### src/rtl/control_sequencer_if.sv
// Control-sequencer bus: opcode, flags and boot strobes in; every datapath
// control line plus step/instr_done debug out.
interface control_sequencer_if #(
    parameter int OPCODE_W = 4,
    parameter int STEPS    = 5
);
    localparam int STEP_W = $clog2(STEPS);

    logic [OPCODE_W-1:0] instruction;
    logic                alu_carry;
    logic                alu_zero;
    logic                boot_en;
    logic                bootload_address;
    logic                bootload_ram;

    logic clk_halt;
    logic pc_inc;
    logic pc_jump;
    logic pc_out;
    logic a_reg_read_from_bus;
    logic a_reg_write_to_bus;
    logic b_reg_read_from_bus;
    logic b_reg_write_to_bus;
    logic i_reg_read_from_bus;
    logic i_reg_write_to_bus;
    logic mar_read_from_bus;
    logic ram_read_from_bus;
    logic ram_write_to_bus;
    logic alu_out;
    logic alu_subtract;
    logic alu_flags_in;
    logic out_en;
    logic boot_write_to_bus;

    logic [STEP_W-1:0] step;
    logic              instr_done;

    modport master (
        input  instruction, alu_carry, alu_zero, boot_en, bootload_address, bootload_ram,
        output clk_halt, pc_inc, pc_jump, pc_out,
        output a_reg_read_from_bus, a_reg_write_to_bus,
        output b_reg_read_from_bus, b_reg_write_to_bus,
        output i_reg_read_from_bus, i_reg_write_to_bus,
        output mar_read_from_bus, ram_read_from_bus, ram_write_to_bus,
        output alu_out, alu_subtract, alu_flags_in,
        output out_en, boot_write_to_bus,
        output step, instr_done
    );

    modport slave (
        output instruction, alu_carry, alu_zero, boot_en, bootload_address, bootload_ram,
        input  clk_halt, pc_inc, pc_jump, pc_out,
        input  a_reg_read_from_bus, a_reg_write_to_bus,
        input  b_reg_read_from_bus, b_reg_write_to_bus,
        input  i_reg_read_from_bus, i_reg_write_to_bus,
        input  mar_read_from_bus, ram_read_from_bus, ram_write_to_bus,
        input  alu_out, alu_subtract, alu_flags_in,
        input  out_en, boot_write_to_bus,
        input  step, instr_done
    );
endinterface

### src/rtl/control_sequencer.sv
// Microcoded T-state control sequencer for the 8-bit CPU with BOOT/RUN/HALT
// modes, optional early instruction end and conditional jumps.
module control_sequencer #(
    parameter int OPCODE_W  = 4,
    parameter int STEPS     = 5,
    parameter int EARLY_END = 1
) (
    input  logic                clk,
    input  logic                rst,
    control_sequencer_if.master bus
);
    localparam int STEP_W = $clog2(STEPS);

    localparam logic [STEP_W-1:0] T0        = '0;
    localparam logic [STEP_W-1:0] T1        = STEP_W'(1);
    localparam logic [STEP_W-1:0] T2        = STEP_W'(2);
    localparam logic [STEP_W-1:0] T3        = STEP_W'(3);
    localparam logic [STEP_W-1:0] T4        = STEP_W'(4);
    localparam logic [STEP_W-1:0] STEP_LAST = STEP_W'(STEPS - 1);

    localparam logic [3:0] OP_NOP = 4'd0;
    localparam logic [3:0] OP_LDA = 4'd1;
    localparam logic [3:0] OP_ADD = 4'd2;
    localparam logic [3:0] OP_SUB = 4'd3;
    localparam logic [3:0] OP_STA = 4'd4;
    localparam logic [3:0] OP_LDI = 4'd5;
    localparam logic [3:0] OP_JMP = 4'd6;
    localparam logic [3:0] OP_JC  = 4'd7;
    localparam logic [3:0] OP_JZ  = 4'd8;
    localparam logic [3:0] OP_OUT = 4'd14;
    localparam logic [3:0] OP_HLT = 4'd15;

    typedef enum logic [1:0] {
        ST_BOOT,
        ST_RUN,
        ST_HALT
    } state_t;

    typedef struct packed {
        logic clk_halt;
        logic pc_inc;
        logic pc_jump;
        logic pc_out;
        logic a_rd;
        logic a_wr;
        logic b_rd;
        logic b_wr;
        logic i_rd;
        logic i_wr;
        logic mar_rd;
        logic ram_rd;
        logic ram_wr;
        logic alu_out;
        logic alu_sub;
        logic alu_flags;
        logic out_en;
        logic boot_wr;
        logic instr_done;
    } ctl_t;

    state_t              r_state;
    state_t              w_state_nxt;
    logic [STEP_W-1:0]   r_step;
    logic [STEP_W-1:0]   w_step_nxt;
    logic [STEP_W-1:0]   w_last_active;
    logic [STEP_W-1:0]   w_last;
    logic [OPCODE_W-1:0] w_upper;
    logic [3:0]          w_op;
    ctl_t                w_ctl;
    ctl_t                w_ctl_out;

    // Any nonzero bit above [3:0] demotes the opcode to NOP.
    assign w_upper = bus.instruction >> 4;
    assign w_op    = (w_upper == '0) ? bus.instruction[3:0] : OP_NOP;

    always_ff @(posedge clk or posedge rst) begin
        if (rst) begin
            r_state <= ST_RUN;
            r_step  <= '0;
        end else begin
            r_state <= w_state_nxt;
            r_step  <= w_step_nxt;
        end
    end

    always_comb begin
        w_last_active = T1;
        case (w_op)
            OP_LDA, OP_STA:                                   w_last_active = T3;
            OP_ADD, OP_SUB:                                   w_last_active = T4;
            OP_LDI, OP_JMP, OP_JC, OP_JZ, OP_OUT, OP_HLT:     w_last_active = T2;
            default:                                          w_last_active = T1;
        endcase
        // HLT never pads: it leaves for HALT straight out of T2.
        w_last = (w_op == OP_HLT || EARLY_END != 0) ? w_last_active : STEP_LAST;
    end

    always_comb begin
        w_ctl       = '0;
        w_state_nxt = r_state;
        w_step_nxt  = r_step;

        case (r_state)
            ST_BOOT: begin
                if (bus.bootload_address) begin
                    w_ctl.boot_wr = 1'b1;
                    w_ctl.mar_rd  = 1'b1;
                end else if (bus.bootload_ram) begin
                    w_ctl.boot_wr = 1'b1;
                    w_ctl.ram_rd  = 1'b1;
                end
                w_step_nxt = '0;
                if (!bus.boot_en) begin
                    w_state_nxt = ST_RUN;
                end
            end

            ST_HALT: begin
                w_ctl.clk_halt = 1'b1;
            end

            default: begin
                w_ctl.instr_done = (r_step == w_last);
                case (r_step)
                    T0: begin
                        w_ctl.pc_out = 1'b1;
                        w_ctl.mar_rd = 1'b1;
                    end
                    T1: begin
                        w_ctl.ram_wr = 1'b1;
                        w_ctl.i_rd   = 1'b1;
                        w_ctl.pc_inc = 1'b1;
                    end
                    T2: begin
                        case (w_op)
                            OP_LDA, OP_ADD, OP_SUB, OP_STA: begin
                                w_ctl.i_wr   = 1'b1;
                                w_ctl.mar_rd = 1'b1;
                            end
                            OP_LDI: begin
                                w_ctl.i_wr = 1'b1;
                                w_ctl.a_rd = 1'b1;
                            end
                            OP_JMP: begin
                                w_ctl.i_wr    = 1'b1;
                                w_ctl.pc_jump = 1'b1;
                            end
                            OP_JC: begin
                                w_ctl.i_wr    = bus.alu_carry;
                                w_ctl.pc_jump = bus.alu_carry;
                            end
                            OP_JZ: begin
                                w_ctl.i_wr    = bus.alu_zero;
                                w_ctl.pc_jump = bus.alu_zero;
                            end
                            OP_OUT: begin
                                w_ctl.a_wr   = 1'b1;
                                w_ctl.out_en = 1'b1;
                            end
                            OP_HLT: w_ctl.clk_halt = 1'b1;
                            default: ;
                        endcase
                    end
                    T3: begin
                        case (w_op)
                            OP_LDA: begin
                                w_ctl.ram_wr = 1'b1;
                                w_ctl.a_rd   = 1'b1;
                            end
                            OP_ADD, OP_SUB: begin
                                w_ctl.ram_wr  = 1'b1;
                                w_ctl.b_rd    = 1'b1;
                                w_ctl.alu_sub = (w_op == OP_SUB);
                            end
                            OP_STA: begin
                                w_ctl.a_wr   = 1'b1;
                                w_ctl.ram_rd = 1'b1;
                            end
                            default: ;
                        endcase
                    end
                    T4: begin
                        if (w_op == OP_ADD || w_op == OP_SUB) begin
                            w_ctl.alu_out   = 1'b1;
                            w_ctl.a_rd      = 1'b1;
                            w_ctl.alu_flags = 1'b1;
                            w_ctl.alu_sub   = (w_op == OP_SUB);
                        end
                    end
                    default: ;
                endcase

                // >= also recovers if the opcode shortens mid-instruction.
                if (w_op == OP_HLT && r_step == T2) begin
                    w_state_nxt = ST_HALT;
                end else if (r_step >= w_last) begin
                    w_step_nxt = '0;
                end else begin
                    w_step_nxt = r_step + STEP_W'(1);
                end
            end
        endcase

        if (bus.boot_en) begin
            w_state_nxt = ST_BOOT;
            w_step_nxt  = '0;
        end
    end

    assign w_ctl_out = rst ? '0 : w_ctl;

    assign bus.clk_halt            = w_ctl_out.clk_halt;
    assign bus.pc_inc              = w_ctl_out.pc_inc;
    assign bus.pc_jump             = w_ctl_out.pc_jump;
    assign bus.pc_out              = w_ctl_out.pc_out;
    assign bus.a_reg_read_from_bus = w_ctl_out.a_rd;
    assign bus.a_reg_write_to_bus  = w_ctl_out.a_wr;
    assign bus.b_reg_read_from_bus = w_ctl_out.b_rd;
    assign bus.b_reg_write_to_bus  = w_ctl_out.b_wr;
    assign bus.i_reg_read_from_bus = w_ctl_out.i_rd;
    assign bus.i_reg_write_to_bus  = w_ctl_out.i_wr;
    assign bus.mar_read_from_bus   = w_ctl_out.mar_rd;
    assign bus.ram_read_from_bus   = w_ctl_out.ram_rd;
    assign bus.ram_write_to_bus    = w_ctl_out.ram_wr;
    assign bus.alu_out             = w_ctl_out.alu_out;
    assign bus.alu_subtract        = w_ctl_out.alu_sub;
    assign bus.alu_flags_in        = w_ctl_out.alu_flags;
    assign bus.out_en              = w_ctl_out.out_en;
    assign bus.boot_write_to_bus   = w_ctl_out.boot_wr;
    assign bus.instr_done          = w_ctl_out.instr_done;
    assign bus.step                = r_step;
endmodule

### src/flat_wrapper.sv
// flat-port wrapper written by rule: the top's interface ports become plain ports
module control_sequencer_flat 
#(
    parameter int OPCODE_W  = 4,
    parameter int STEPS     = 5,
    parameter int EARLY_END = 1
)
  (clk, rst, bus_instruction, bus_alu_carry, bus_alu_zero, bus_boot_en, bus_bootload_address, bus_bootload_ram, bus_clk_halt, bus_pc_inc, bus_pc_jump, bus_pc_out, bus_a_reg_read_from_bus, bus_a_reg_write_to_bus, bus_b_reg_read_from_bus, bus_b_reg_write_to_bus, bus_i_reg_read_from_bus, bus_i_reg_write_to_bus, bus_mar_read_from_bus, bus_ram_read_from_bus, bus_ram_write_to_bus, bus_alu_out, bus_alu_subtract, bus_alu_flags_in, bus_out_en, bus_boot_write_to_bus, bus_step, bus_instr_done);
  control_sequencer_if #(.OPCODE_W(OPCODE_W), .STEPS(STEPS)) bus_i ();
  input  logic clk;
  input  logic rst;
  input wire logic [$bits(bus_i.instruction)-1:0] bus_instruction;
  input wire logic [$bits(bus_i.alu_carry)-1:0] bus_alu_carry;
  input wire logic [$bits(bus_i.alu_zero)-1:0] bus_alu_zero;
  input wire logic [$bits(bus_i.boot_en)-1:0] bus_boot_en;
  input wire logic [$bits(bus_i.bootload_address)-1:0] bus_bootload_address;
  input wire logic [$bits(bus_i.bootload_ram)-1:0] bus_bootload_ram;
  output wire logic [$bits(bus_i.clk_halt)-1:0] bus_clk_halt;
  output wire logic [$bits(bus_i.pc_inc)-1:0] bus_pc_inc;
  output wire logic [$bits(bus_i.pc_jump)-1:0] bus_pc_jump;
  output wire logic [$bits(bus_i.pc_out)-1:0] bus_pc_out;
  output wire logic [$bits(bus_i.a_reg_read_from_bus)-1:0] bus_a_reg_read_from_bus;
  output wire logic [$bits(bus_i.a_reg_write_to_bus)-1:0] bus_a_reg_write_to_bus;
  output wire logic [$bits(bus_i.b_reg_read_from_bus)-1:0] bus_b_reg_read_from_bus;
  output wire logic [$bits(bus_i.b_reg_write_to_bus)-1:0] bus_b_reg_write_to_bus;
  output wire logic [$bits(bus_i.i_reg_read_from_bus)-1:0] bus_i_reg_read_from_bus;
  output wire logic [$bits(bus_i.i_reg_write_to_bus)-1:0] bus_i_reg_write_to_bus;
  output wire logic [$bits(bus_i.mar_read_from_bus)-1:0] bus_mar_read_from_bus;
  output wire logic [$bits(bus_i.ram_read_from_bus)-1:0] bus_ram_read_from_bus;
  output wire logic [$bits(bus_i.ram_write_to_bus)-1:0] bus_ram_write_to_bus;
  output wire logic [$bits(bus_i.alu_out)-1:0] bus_alu_out;
  output wire logic [$bits(bus_i.alu_subtract)-1:0] bus_alu_subtract;
  output wire logic [$bits(bus_i.alu_flags_in)-1:0] bus_alu_flags_in;
  output wire logic [$bits(bus_i.out_en)-1:0] bus_out_en;
  output wire logic [$bits(bus_i.boot_write_to_bus)-1:0] bus_boot_write_to_bus;
  output wire logic [$bits(bus_i.step)-1:0] bus_step;
  output wire logic [$bits(bus_i.instr_done)-1:0] bus_instr_done;
  assign bus_i.instruction = bus_instruction;
  assign bus_i.alu_carry = bus_alu_carry;
  assign bus_i.alu_zero = bus_alu_zero;
  assign bus_i.boot_en = bus_boot_en;
  assign bus_i.bootload_address = bus_bootload_address;
  assign bus_i.bootload_ram = bus_bootload_ram;
  assign bus_clk_halt = bus_i.clk_halt;
  assign bus_pc_inc = bus_i.pc_inc;
  assign bus_pc_jump = bus_i.pc_jump;
  assign bus_pc_out = bus_i.pc_out;
  assign bus_a_reg_read_from_bus = bus_i.a_reg_read_from_bus;
  assign bus_a_reg_write_to_bus = bus_i.a_reg_write_to_bus;
  assign bus_b_reg_read_from_bus = bus_i.b_reg_read_from_bus;
  assign bus_b_reg_write_to_bus = bus_i.b_reg_write_to_bus;
  assign bus_i_reg_read_from_bus = bus_i.i_reg_read_from_bus;
  assign bus_i_reg_write_to_bus = bus_i.i_reg_write_to_bus;
  assign bus_mar_read_from_bus = bus_i.mar_read_from_bus;
  assign bus_ram_read_from_bus = bus_i.ram_read_from_bus;
  assign bus_ram_write_to_bus = bus_i.ram_write_to_bus;
  assign bus_alu_out = bus_i.alu_out;
  assign bus_alu_subtract = bus_i.alu_subtract;
  assign bus_alu_flags_in = bus_i.alu_flags_in;
  assign bus_out_en = bus_i.out_en;
  assign bus_boot_write_to_bus = bus_i.boot_write_to_bus;
  assign bus_step = bus_i.step;
  assign bus_instr_done = bus_i.instr_done;
  control_sequencer #(.OPCODE_W(OPCODE_W), .STEPS(STEPS), .EARLY_END(EARLY_END)) u_core (.clk(clk), .rst(rst), .bus(bus_i));
endmodule
### config.mk
export PLATFORM = ihp-sg13g2
export DESIGN_NAME = control_sequencer_flat
export DESIGN_NICKNAME = d
export VERILOG_FILES = /design/src/rtl/control_sequencer_if.sv /design/src/rtl/control_sequencer.sv /design/src/flat_wrapper.sv
export SDC_FILE = /design/constraint.sdc
export NUM_CORES = 1
export LEC_CHECK = 0
export BUFFER_PORTS_ARGS = -buffer_cell sg13g2_buf_2
export CORE_MARGIN = 17
export CORE_UTILIZATION = 40
export DETAILED_ROUTE_END_ITERATION = 16
export PLACE_DENSITY = 0.62
export RECOVER_POWER = 25
export SLEW_MARGIN = 20
export SYNTH_ARGS = -nofsm -noshare
export SYNTH_HDL_FRONTEND = slang
export SYNTH_SLANG_ARGS = --single-unit
### constraint.sdc
create_clock -name clk -period 2.1 [get_ports clk]
set_input_delay 0 -clock clk [delete_from_list [all_inputs] [get_ports clk]]
set_output_delay 0 -clock clk [all_outputs]
set_load 0.02 [all_outputs]
* After elaboration in Yosys (flattened, before gate mapping) *
Memory sizes are Yosys's and may differ from the RTL's.
Cells that the tools add are included.
Widths: inputs -> output; s select.

cells by class
  $add $sub $neg = 1
  order comparisons = 1
  equality and inequality tests = 18
  mux-type cells = 47
  reduce and logical (&&, ||, !) cells = 12

operators with widths
  cell                 number
  $mux 1               26
  $mux 19              1
  $eq 4x3->1 const B   4
  $eq 4x4->1 const B   3
  $mux 3               4
  $pmux 1 s2           5
  $pmux 1 s3           3
  $eq 4x2->1 const B   2
  $pmux 2 s2           2
  $eq 3x2->1 const B   2
  $mux 2               3
  $mux 6               1
  $pmux 3 s2           1
  $reduce_or 6->1      1
  $mux 5               1
  $eq 4x1->1 const B   1
  $reduce_and 2->1     2
  $reduce_or 2->1      2
  $reduce_or 4->1      1
  $add 3x1->3 const B  1
  $eq 3x1->1 const B   1
  $eq 3x3->1           1
  $eq 3x3->1 const B   1
  $ge 3x3->1           1
  9 further kinds      9

word-level totals
  bits in registers = 5
  memory bits (read-only) = 48
  output and inout port bits = 22
  memories = 1

memory list
  name              words  width  read ports  clocked after memory_dff  wr ports  RTL line                 source
  (name not given)  16     3      1           0                         0         control_sequencer.sv:88  case (w_op)

* Longest topological paths before layout *
Gate-level depths: netlist of the first run.

  depth in word-level cells = 6
  depth in mapped cells = 6
  gate-level depth less buffers = 5

* Worst setup path before layout of the first run *
Ideal clock, no wire load.

  kind = register to output
  start = reg u_core.r_step[1] (netlist: u_core.bus.step[1])
  end = out bus_alu_out
  arrival time = 1,120 ps
  required time = 2,100 ps
  setup slack = 980 ps
  stages on the path, launching flop included = 6
  buffers on the path = 2
  cell sequence = dfrbpq_1 buf_8 nand2b_1 or2_1 nor4_1 buf_1

on the way
  word-level cells in the longest chain between the ends = 4

RTL lines
  element                   RTL line                  source
  start: declaration        control_sequencer.sv:63   logic [STEP_W-1:0] r_step;
  start signal: assignment  control_sequencer.sv:82   r_step <= w_step_nxt;
  $eq 3x3->1                control_sequencer.sv:124  case (r_step)
  $mux 1                    control_sequencer.sv:124
  $mux 5                    control_sequencer.sv:103  case (r_state)
  $mux 19                   control_sequencer.sv:210  assign w_ctl_out = rst ? '0 : w_ctl;
  end: declaration          flat_wrapper.sv:31        output wire logic [$bits(bus_i.alu_out)-1:0] bus_alu_out;

Every way passes these cells.

* Worst setup path after layout of the first run *
  start = reg u_core.r_step[1] (netlist: u_core.bus.step[1])
  end = out bus_a_reg_read_from_bus

on the way
  word-level cells in the longest chain between the ends = 4

RTL lines
  element                                          RTL line                  source
  $eq 3x3->1 / $eq 3x2->1 (equally long branches)  control_sequencer.sv:124
  $pmux 1 s3 (*)                                   control_sequencer.sv:124
  $mux 6 (*)                                       control_sequencer.sv:103
  $mux 19 (*)                                      control_sequencer.sv:210
  end: declaration                                 flat_wrapper.sv:22        output wire logic [$bits(bus_i.a_reg_read_from_bus)-1:0] bus_a_reg_read_from_bus;

Mark *: on every way between the ends. The rest lies on a longest branch, timed or not.

==> metrics.md, run 1 <==
| Metric | Value |
|---|---|
| Routability cong. | 0.455 |
| Remaining global-route overflow | 0 |
| Initial antenna violation count | 0 |
| Total of warnings raised by yosys | 1 |
| 1st-iter DRT viols | 49 |
| Worst hold slack | 28.9 ps |
| Vias/cell | 5.92 |
| # DRC | 0 |
| Distinct cells, synth | 33 |
| Clock Pin Slew Worst Setup and Hold Paths | 40 ps |
| First-pass GRT wire length | 6160 um |
| Final TNS setup | 0 ps |
| Syn-to-layout area delta | 11.8% |
| Status | completed |
| # rows | 16 |
| Avg Inst Size Synth | 11.8 um2 |
| Multi-input logic area | 1070 um2 |
| Root buffer cell | buf_2 |
| Pre-antenna DRT Iters | 6 |
| Cells after Synth | 134 |
| GRT Total Usage | 0.0566 |
| CTS Buf Count | 3 |
| Worst setup margin | 811 ps |
| H-tree depth | 1 |
| Clock buffer depth | 2 |
| Post-CTS Hold Buffers | 0 |
| Vias after detailed routing | 1,012 |
| WP data arrival | 1290 ps |
| Largest net degree at the start of global routing | 9 |
| Drt total wl | 3580 um |
| Starting Density | 0.420 |
| Routed WL per cell | 20.9 um |
| # IOs | 33 |
| HP Class | in -> reg |
| Layout cell share with drive strength beyond 1 | 0.240 |
| Worst setup path class | reg -> out |
| Die Height | 96.9 um |
| Yosys reg bits | 5 |
| Tot Pwr | 288 uW |
| Max cap viols | 0 |
| P_leak | 0.128 uW |
| Die area | 9390 um2 |
| Skew-Pair Late Insertion Delay | 140 ps |
| Final setup viols | 0 |
| Vias in the first global route | 1,046 |
| Routed Antenna Nets | 0 |
| Final Net Count | 183 |
| Tightest Pin Transition | 255 ps |
| Worst EP required | 2100 ps |
| Final worst-path cycle share | 0.614 |
| Mapped Nets | 145 |
| Synthesized cell area | 1580 um2 |
| RSZ-0062 raised after global routing | no |
| Post-CTS resize count | 0 |
| Clock Sinks | 5 |
| Worst Setup End Kind | primary output |
| Max-fanout violation count | 0 |
| ANT cells | 0 |
| Tap Count | 0 |
| Final-report max-slew violation count | 0 |
| CTS tree | built |
| Placed wire-length estimate | 3040 um |
| FF+latch area | 245 um2 |
| Layout Skew | 2.77 ps |
| Critical Path Start Type | flop |
| VDD IR-drop max | 0.00106 V |
| Final hold violations | 0 |
| Worst Path Max Fanout | 7 |
| Core area | 3770 um2 |
| Fmax | 0.776 GHz |
| Crit path time final | 1290 ps |
| Seq/Total Area, Yosys | 0.155 |
| Die W | 96.9 um |
| Fill cell count | 266 |
| Postcts setup bufs | 0 |
| PortBufs | 31 |
| Worst slack at placement | 958 ps |
| Slew headroom | 0.898 |
| Pwr dens | 162 nW/um2 |
-- registers in the layout (all words and copies together), names as in the netlist --
signal,flops
u_core.bus.step,3
u_core.r_state,2
-- cells in the mapped netlist --
library cell,count,share of area
buf_2,1,0.0057
tielo,1,0.0046
a21oi_2,1,0.0092
nand3_1,6,0.034
nor2_1,16,0.073
nand2_1,6,0.027
and2_1,2,0.011
nor3_1,3,0.017
inv_1,7,0.024
buf_8,5,0.074
and3_1,1,0.0080
o21ai_1,14,0.080
nor2b_1,7,0.040
nand4_1,3,0.021
nand3b_1,1,0.0080
and4_1,1,0.0092
nand2b_2,1,0.0092
dfrbpq_1,5,0.15
nor2b_2,2,0.016
xor2_1,1,0.0092
or2_1,7,0.040
or3_1,3,0.024
buf_1,3,0.014
nand2b_1,8,0.046
a21oi_1,9,0.052
a22oi_1,5,0.034
nor4_2,2,0.027
nor2_2,3,0.021
nor3_2,1,0.010
buf_16,1,0.029
buf_4,2,0.018
nor4_1,3,0.021
a221oi_1,3,0.027
-- worst max-delay path, cell delays in order, from the launching register on --
cell	delay (ps)
dfrbpq_1	250
buf_1	170
nand3b_1	210
nor3_2	120
nand2b_1	80
a221oi_1	170
buf_2	140
-- layout by cell type (no fill, tap or decap) --
cell type  Yosys  layout
nor3_1         3       3
and3_1         1       1
nand2b_1       8       8
nor4_1         3       3
nand2b_2       1       1
buf_1          3      17
a21oi_1        9       9
nor3_2         1       1
tielo          1       1
buf_2          1      31
and4_1         1       1
nor4_2         2       2
or2_1          7       7
nor2_2         3       3
a221oi_1       3       3
nor2_1        16      16
a21oi_2        1       1
nand3b_1       1       1
nor2b_2        2       2
and2_1         2       2
dfrbpq_1       5       5
xor2_1         1       1
nand3_1        6       6
nand2_1        6       6
o21ai_1       14      14
inv_1          7       8
nand4_1        3       3
nor2b_1        7       7
or3_1          3       3
a22oi_1        5       5
-- area by class of cell --
cell class,instances,share of cell area
inverter,7,0.0215
timing repair buffer,45,0.213
clock buffer,3,0.0154
clock inverter,1,0.00307
multi-input combinational,109,0.605
tie,1,0.00410
sequential,5,0.138
-- logic make-up (layout without fill, tap and decap cells) --
family / count (synthesis) / count (layout) / synth area share
buffers and inverters: 19 / 56 / 0.165
XOR/XNOR: 1 / 1 / 0.00916
flip-flops: 5 / 5 / 0.155
AO/OA/AOI/OAI: 32 / 32 / 0.203
AND/OR/NAND/NOR: 76 / 76 / 0.464
other: 1 / 1 / 0.00458
-- routing by layer --
layer   track usage  up-vias  wire length (um)
Metal3       0.0871        6              1690
Metal4      0.00160        0                38
Metal5            0        -                 0
Metal2        0.145      469              1850
Metal1            -      537                 -
-- metrics by stage --
| stage | util | instance area (um2) | std cells |
|---|---|---|---|
| 4_1_cts | 0.471 | 1780 | 171 |
| 3_3_place_gp | 0.462 | 1740 | 167 |
| 2_1_floorplan | - | 1580 | 134 |
| 6_report | 0.469 | 1770 | 171 |
| 5_1_grt | 0.469 | 1770 | 171 |
| 3_5_place_dp | 0.462 | 1740 | 167 |
-- final timing paths --
kind | startpoint | end | slack (ps) | cells past startpoint
setup / recovery | u_core.bus.step[1]$_DFFE_PP0P_ | bus_a_reg_read_from_bus | 810 | 6
hold / removal | bus_boot_en | u_core.bus.step[2]$_DFFE_PP0P_ | 30 | 2
setup reg to reg | u_core.bus.step[1]$_DFFE_PP0P_ | u_core.bus.step[0]$_DFFE_PP0P_ | 940 | 6
hold reg to reg | u_core.bus.step[2]$_DFFE_PP0P_ | u_core.bus.step[2]$_DFFE_PP0P_ | 350 | 2
max in group asynchronous | rst | u_core.r_state[0]$_DFFE_PP1P_ | 1680 | 3
min in group asynchronous | rst | u_core.bus.step[1]$_DFFE_PP0P_ | 390 | 3
-- power breakdown --
group	internal [uW]	switching, uW	total, uW
combinational	38.0	58.8	96.8
clock	29.4	24.3	53.9
sequential	133	3.53	137
total	201	86.7	288
(Power assumes the default switching activity.)
==> run 2, diff against run 1 <==
==> constraint.sdc (replaced) <==
create_clock -name clk -period 1.26 [get_ports clk]
set_input_delay 0 -clock clk [delete_from_list [all_inputs] [get_ports clk]]
set_output_delay 0 -clock clk [all_outputs]
set_load 0.02 [all_outputs]
==> run 2 against run 1 <==
Against the previous run:
- critical path depth is 1 higher
- non-clock buffer count is 3 higher
- clock power rose by 74%
- via count is 1.9% higher
- critical path type unchanged
- count of clock-buffer cells in the layout unchanged
- combinational power is 71% higher
- power rose by 71%
- core utilization is 0.96 points higher
- first-iteration DRC count grew 41%
==> metrics.md, run 2 (synthesized netlist as in run 1, its figures left out) <==
| Metric | Value |
|---|---|
| CP max stage cell | dfrbpq_1 |
| Status | completed |
| Vias in the first global route | 983 |
| Clock Sinks | 5 |
| RR Startpoint | u_core.bus.step[0]$_DFFE_PP0P_ |
| Layout cell share with drive strength beyond 1 | 0.264 |
| Layout Skew | 10.0 ps |
| Min-delay src | bus_boot_en |
| Root buffer cell | buf_2 |
| CTS tree | built |
| Critical path's top delay family | buffers and inverters |
| ANT cells | 0 |
| Switching share of power | 0.307 |
| Hold Path Cell Cnt | 2 |
| Tap Count | 0 |
| CTS Buf Count | 3 |
| Placed wire-length estimate | 3000 um |
| WP data arrival | 1140 ps |
| Slew headroom | 0.910 |
| Drt total wl | 3680 um |
| Pwr dens | 272 nW/um2 |
| P_leak | 0.127 uW |
| HP Class | in -> reg |
| Max cap viols | 0 |
| Routability cong. | 0.455 |
| Critical Path Start Type | flop |
| Worst Path Max Fanout | 5 |
| Final worst-path cycle share | 0.908 |
| Vias after detailed routing | 1,031 |
| Die area | 9390 um2 |
| Largest register FFs | 3 |
| H-tree depth | 1 |
| Die W | 96.9 um |
| Remaining global-route overflow | 0 |
| Final-report max-slew violation count | 0 |
| FF+latch area | 249 um2 |
| Die Height | 96.9 um |
| Fmax | 0.874 GHz |
| Crit Reg-Reg Endpoint | u_core.bus.step[0]$_DFFE_PP0P_ |
| Clock Pin Slew Worst Setup and Hold Paths | 50 ps |
| FF-to-FF setup slack | 190 ps |
| VDD IR-drop max | 0.00242 V |
| CP startpoint | u_core.bus.step[2]$_DFFE_PP0P_ |
| Worst Setup End Kind | primary output |
| Syn-to-layout area delta | 14.1% |
| Core area | 3770 um2 |
| Worst setup path class | reg -> out |
| Most frequent cells in the layout | 33 x buf_2, 17 x buf_1, 16 x nor2_1, 14 x o21ai_1, 9 x a21oi_1 |
| # DRC | 0 |
| Initial antenna violation count | 0 |
| Largest net degree at the start of global routing | 9 |
| PortBufs | 31 |
| # IOs | 33 |
| Switching power | 151 uW |
| Hold Path Sink | u_core.r_state[1]$_DFFE_PP0P_ |
| Final TNS setup | 0 ps |
| Placed cell area | 1760 um2 |
| Fill cell count | 258 |
| Pint | 340 uW |
| WP buf/inv | 3 |
| 1st-iter DRT viols | 69 |
| Logic pwr share | 0.337 |
| Clk pwr share | 0.191 |
| Crit path time final | 1140 ps |
| Commonest non-fill, non-tap cell in the layout | buf_2 |
| Final Net Count | 186 |
| Multi-input logic area | 1070 um2 |
| Pre-antenna DRT Iters | 4 |
| Slowest stage delay, CP | 230 ps |
| Cells along the critical path | buf_1, inv_1, nand3_1, nor2_1, a22oi_1, o21ai_1, buf_2 |
| Max-fanout violation count | 0 |
| Skew-Pair Late Insertion Delay | 150 ps |
| Reg2Reg Depth | 6 |
| Clock buffer depth | 2 |
| # rows | 16 |
| Routed Antenna Nets | 0 |
| Sequential power share | 0.472 |
| Post-route cell area | 1810 um2 |
| Tightest Pin Transition | 226 ps |
| GRT Total Usage | 0.0556 |
| Final setup viols | 0 |
| Vias/cell | 5.93 |
| Starting Density | 0.420 |
| Worst EP required | 1260 ps |
| Routed WL per cell | 21.1 um |
| Final hold violations | 0 |
| RSZ-0062 raised after global routing | no |
| First-pass GRT wire length | 5950 um |
[run 2: cell types whose count changed in the layout (fill, tap and decap cells not counted)]
cell / change
buf_2: +2
buf_4: +1
dfrbpq_1: -2
dfrbpq_2: +2
[run 2: how the worst max path moves through the flow]
stage                                          end  cells after the start
floorplan                              bus_alu_out                      5
global placement    u_core.bus.step[0]$_DFFE_PP0P_                      5
detailed placement  u_core.bus.step[1]$_DFFE_PP0P_                      5
CTS                                 bus_instr_done                      7
global route                bus_a_reg_write_to_bus                      6
finish                       bus_mar_read_from_bus                      7
[run 2: power groups by stage]
stage                     sequential [uW]  combinational (uW)  clock (uW)
after global placement                233                 160           0
after floorplan                       234                 127           0
after detailed placement              233                 162           0
after CTS                             230                 162        95.5
after global routing                  233                 183         105
final                                 232                 166        93.8
[run 2: metrics by stage]
step / total power (uW) / cells / setup slack, ps / hold slack, ps / util
after floorplan: 361 / 134 / 140 / 52.7 / -
after global placement: 393 / 168 / 252 / 170 / 0.466
after detailed placement: 395 / 168 / 244 / 173 / 0.466
after CTS: 488 / 172 / 73.6 / 15.3 / 0.475
after global routing: 522 / 174 / 0.752 / 14.7 / 0.479
final: 491 / 174 / 116 / 13.4 / 0.479
[run 2: final cells by class]
| class | count | share of cell area |
|---|---|---|
| clock inverter | 1 | 0.00301 |
| timing repair buffer | 48 | 0.227 |
| sequential | 5 | 0.138 |
| clock buffer | 3 | 0.0151 |
| inverter | 7 | 0.0211 |
| multi-input combinational | 109 | 0.592 |
| tie | 1 | 0.00402 |
[run 2: timing repair]
| item | in CTS | in global routing |
|---|---|---|
| setup buffers | 0 | 2 |
| resized for setup | 0 | 3 |
| setup endpoints to repair | 0 | 2 |
| hold buffers | 0 | 0 |
[run 2: metal layers]
layer   vias up  wire, um  share of wire  global-route usage
Metal5        -         0              0                   0
Metal4        0        55          0.015                   0
Metal3       12      1660           0.45              0.0820
Metal2      477      1960           0.53               0.150
Metal1      542         -              -                   -
==> run 3, diff against run 2 <==
--- a/config.mk
+++ b/config.mk
@@ -5,11 +5,12 @@
 export SDC_FILE = /design/constraint.sdc
 export NUM_CORES = 1
 export LEC_CHECK = 0
+export ABC_AREA = 1
 export BUFFER_PORTS_ARGS = -buffer_cell sg13g2_buf_2
-export CORE_MARGIN = 17
-export CORE_UTILIZATION = 40
+export CORE_AREA = 17 17 80 83
 export DETAILED_ROUTE_END_ITERATION = 16
-export PLACE_DENSITY = 0.62
+export DIE_AREA = 0 0 97 100
+export PLACE_DENSITY = 0.5
 export RECOVER_POWER = 25
 export SLEW_MARGIN = 20
 export SYNTH_ARGS = -nofsm -noshare
==> run 3 against run 2 <==
Against the previous run:
- setup slack better by 70 ps
- register-to-register slack better by 20 ps
- power shrank 17%
- via count shrank 25%
- clock skew decreased by 8.9 ps
- combinational power down 42%
- critical path depth is 1 lower
- critical endpoint is now bus_clk_halt
- largest cell class unchanged
==> metrics.md, run 3 <==
| Metric | Value |
|---|---|
| Placed wire-length estimate | 2510 um |
| Die Height | 100 um |
| Final setup viols | 0 |
| HP Class | in -> reg |
| RSZ-0062 raised after global routing | no |
| Cells along the critical path | inv_4, nor3_2, nand3_1, o21ai_1, and2_1, buf_2 |
| Layout cell share with drive strength beyond 1 | 0.331 |
| Core area | 3770 um2 |
| Yosys reg bits | 5 |
| ANT cells | 0 |
| Final-report max-slew violation count | 0 |
| Slowest stage delay, CP | 280 ps |
| Synth cell count leaders | 22 x nand2_1, 15 x inv_1, 13 x nor2_1 |
| Critical path depth | 6 |
| Worst setup path class | reg -> out |
| Critical path's top delay family | simple AND/OR/NAND/NOR gates |
| CTS tree | built |
| Largest register FFs | 3 |
| Max cap viols | 0 |
| PortBufs | 31 |
| Critical Path Start Type | flop |
| Avg Inst Size Synth | 10.4 um2 |
| Crit path time final | 1070 ps |
| Post-CTS resize count | 0 |
| WP data arrival | 1070 ps |
| FF-to-FF setup slack | 210 ps |
| Mapped Nets | 121 |
| Max-fanout violation count | 0 |
| Worst setup margin | 186 ps |
| Pre-antenna DRT Iters | 4 |
| Die W | 97 um |
| Vias/cell | 5.42 |
| Sequential power share | 0.549 |
| Clock Pin Slew Worst Setup and Hold Paths | 40 ps |
| Switching share of power | 0.262 |
| Drt total wl | 2930 um |
| Initial antenna violation count | 0 |
| Cell taking the most area after synthesis | dfrbpq_1 |
| Root buffer cell | buf_2 |
| Postcts setup bufs | 0 |
| Clock Sinks | 5 |
| Worst Path Max Fanout | 8 |
| Distinct cells, synth | 23 |
| Seq/Total Area, Yosys | 0.214 |
| Final hold violations | 0 |
| Final worst-path cycle share | 0.853 |
| Worst Setup End Kind | primary output |
| Skew-Pair Late Insertion Delay | 140 ps |
| Synthesized cell area | 1140 um2 |
| Tightest Pin Transition | 200 ps |
| Worst slack at placement | 214 ps |
| Worst EP required | 1260 ps |
| Routed Antenna Nets | 0 |
| Fmax | 0.931 GHz |
| WP buf/inv | 2 |
| Die area | 9700 um2 |
| Top-count cell post-synth | nand2_1 |
| CTS Buf Count | 3 |
| # DRC | 0 |
| Reg2Reg Depth | 8 |
| Total of warnings raised by yosys | 1 |
| VDD IR-drop max | 0.00169 V |
| Syn-to-layout area delta | 25.1% |
| Layout Skew | 1.11 ps |
| Pint | 302 uW |
| Most frequent cells in the layout | 31 x buf_2, 22 x nand2_1, 16 x inv_1, 13 x nor2_1, 10 x nand3_1 |
| Crit Reg-Reg Endpoint | u_core.bus.step[1]$_DFFE_PP0P_ |
| Clock buffer depth | 2 |
| Commonest non-fill, non-tap cell in the layout | buf_2 |
| Routed WL per cell | 20.6 um |
| Synth area leaders | dfrbpq_1 21%, nand2_1 14%, nor2_1 8.3%, nand3_1 7.9%, inv_1 7.1% |
| Tap Count | 0 |
| RR Startpoint | u_core.bus.step[1]$_DFFE_PP0P_ |
| Remaining global-route overflow | 0 |
| Vias after detailed routing | 770 |
| GRT Total Usage | 0.0457 |
| P_leak | 0.147 uW |
| Post-synth top area share | 0.214 |
| Fill cell count | 281 |
| Predominant post-synthesis flop cell | dfrbpq_1 |
| Starting Density | 0.303 |
| 1st-iter DRT viols | 73 |
| H-tree depth | 1 |
| Final Net Count | 154 |
| Min-delay src | bus_boot_en |
| Tot Pwr | 409 uW |
| Final core occ | 0.379 |
| Cells after Synth | 110 |
| Post-CTS Hold Buffers | 0 |
| Switching power | 107 uW |
| First-pass GRT wire length | 4850 um |
| Worst hold slack | 35.2 ps |
| # IOs | 33 |
| CP max stage cell | dfrbpq_1 |
| Logic pwr share | 0.236 |
| Pwr dens | 286 nW/um2 |
| Clk pwr share | 0.215 |
| Slew headroom | 0.920 |
| CP startpoint | u_core.bus.step[1]$_DFFE_PP0P_ |
| # rows | 16 |
| Final TNS setup | 0 ps |
| Vias in the first global route | 793 |
| Routability cong. | 0.493 |
| Status | completed |
| Critical Path Sink | bus_clk_halt |
| Largest net degree at the start of global routing | 9 |
run 3: cell types whose count changed after synthesis, sizes merged, moves of 4 or more:
cell	before	now
or2	7	0
buf	12	3
inv	7	20
nand2b	9	4
o21ai	14	4
a22oi	5	1
a21oi	10	6
nor2b	9	1
nand3	6	10
nand2	6	26
run 3: per-stage QoR:
stage	area (um2)	std cells
floorplan	1140	110
global placement	1400	138
detailed placement	1400	138
CTS	1440	142
global route	1430	142
finish	1430	142
run 3: worst min-delay path by stage:
| stage | endpoint | cells past startpoint |
|---|---|---|
| after detailed placement | u_core.r_state[1]$_DFFE_PP0P_ | 4 |
| final | u_core.r_state[1]$_DFFE_PP0P_ | 4 |
| after global placement | u_core.r_state[1]$_DFFE_PP0P_ | 4 |
| after CTS | u_core.r_state[1]$_DFFE_PP0P_ | 4 |
| after floorplan | bus_out_en | 1 |
| after global routing | u_core.r_state[1]$_DFFE_PP0P_ | 4 |
run 3: area by class of cell:
| type | count | area, um2 | share of cell area |
|---|---|---|---|
| Multi-Input combinational cell | 81 | 737 | 0.515 |
| Timing Repair Buffer | 31 | 276 | 0.193 |
| Sequential cell | 5 | 245 | 0.171 |
| Inverter | 20 | 132 | 0.0926 |
| Clock buffer | 3 | 27.2 | 0.0190 |
| Tie cell | 1 | 7.26 | 0.00508 |
| Clock inverter | 1 | 5.44 | 0.00381 |
run 3: worst min-delay path, cell delays in order:
cell	delay, ps
buf_2	60
a21oi_1	30
inv_1	30
a21oi_1	30
run 3: kinds of logic (layout without fill, tap and decap cells):
family	after synthesis	count (layout)	share of synthesized area
and+or+nand+nor	69	69	0.543
buffers and inverters	23	55	0.135
AOI/OAI and AO/OA	12	12	0.102
DFF	5	5	0.214
other	1	1	0.00635
run 3: power by group through the flow:
stage          sequential [uW]  clock [uW]  combinational, uW
2_1_floorplan              227           0               56.7
3_3_place_gp               227           0               97.3
3_5_place_dp               227           0               97.1
4_1_cts                    225        89.7               97.7
5_1_grt                    225        96.8                108
6_report                   225        87.9               96.3
run 3: layer usage:
metal | part of all wire | GRT usage | wire length (um) | vias up
Metal5 | 0 | 0 | 0 | -
Metal4 | 0.033 | 0.00320 | 97 | 0
Metal3 | 0.42 | 0.0638 | 1230 | 19
Metal2 | 0.55 | 0.126 | 1600 | 332
Metal1 | - | - | - | 419
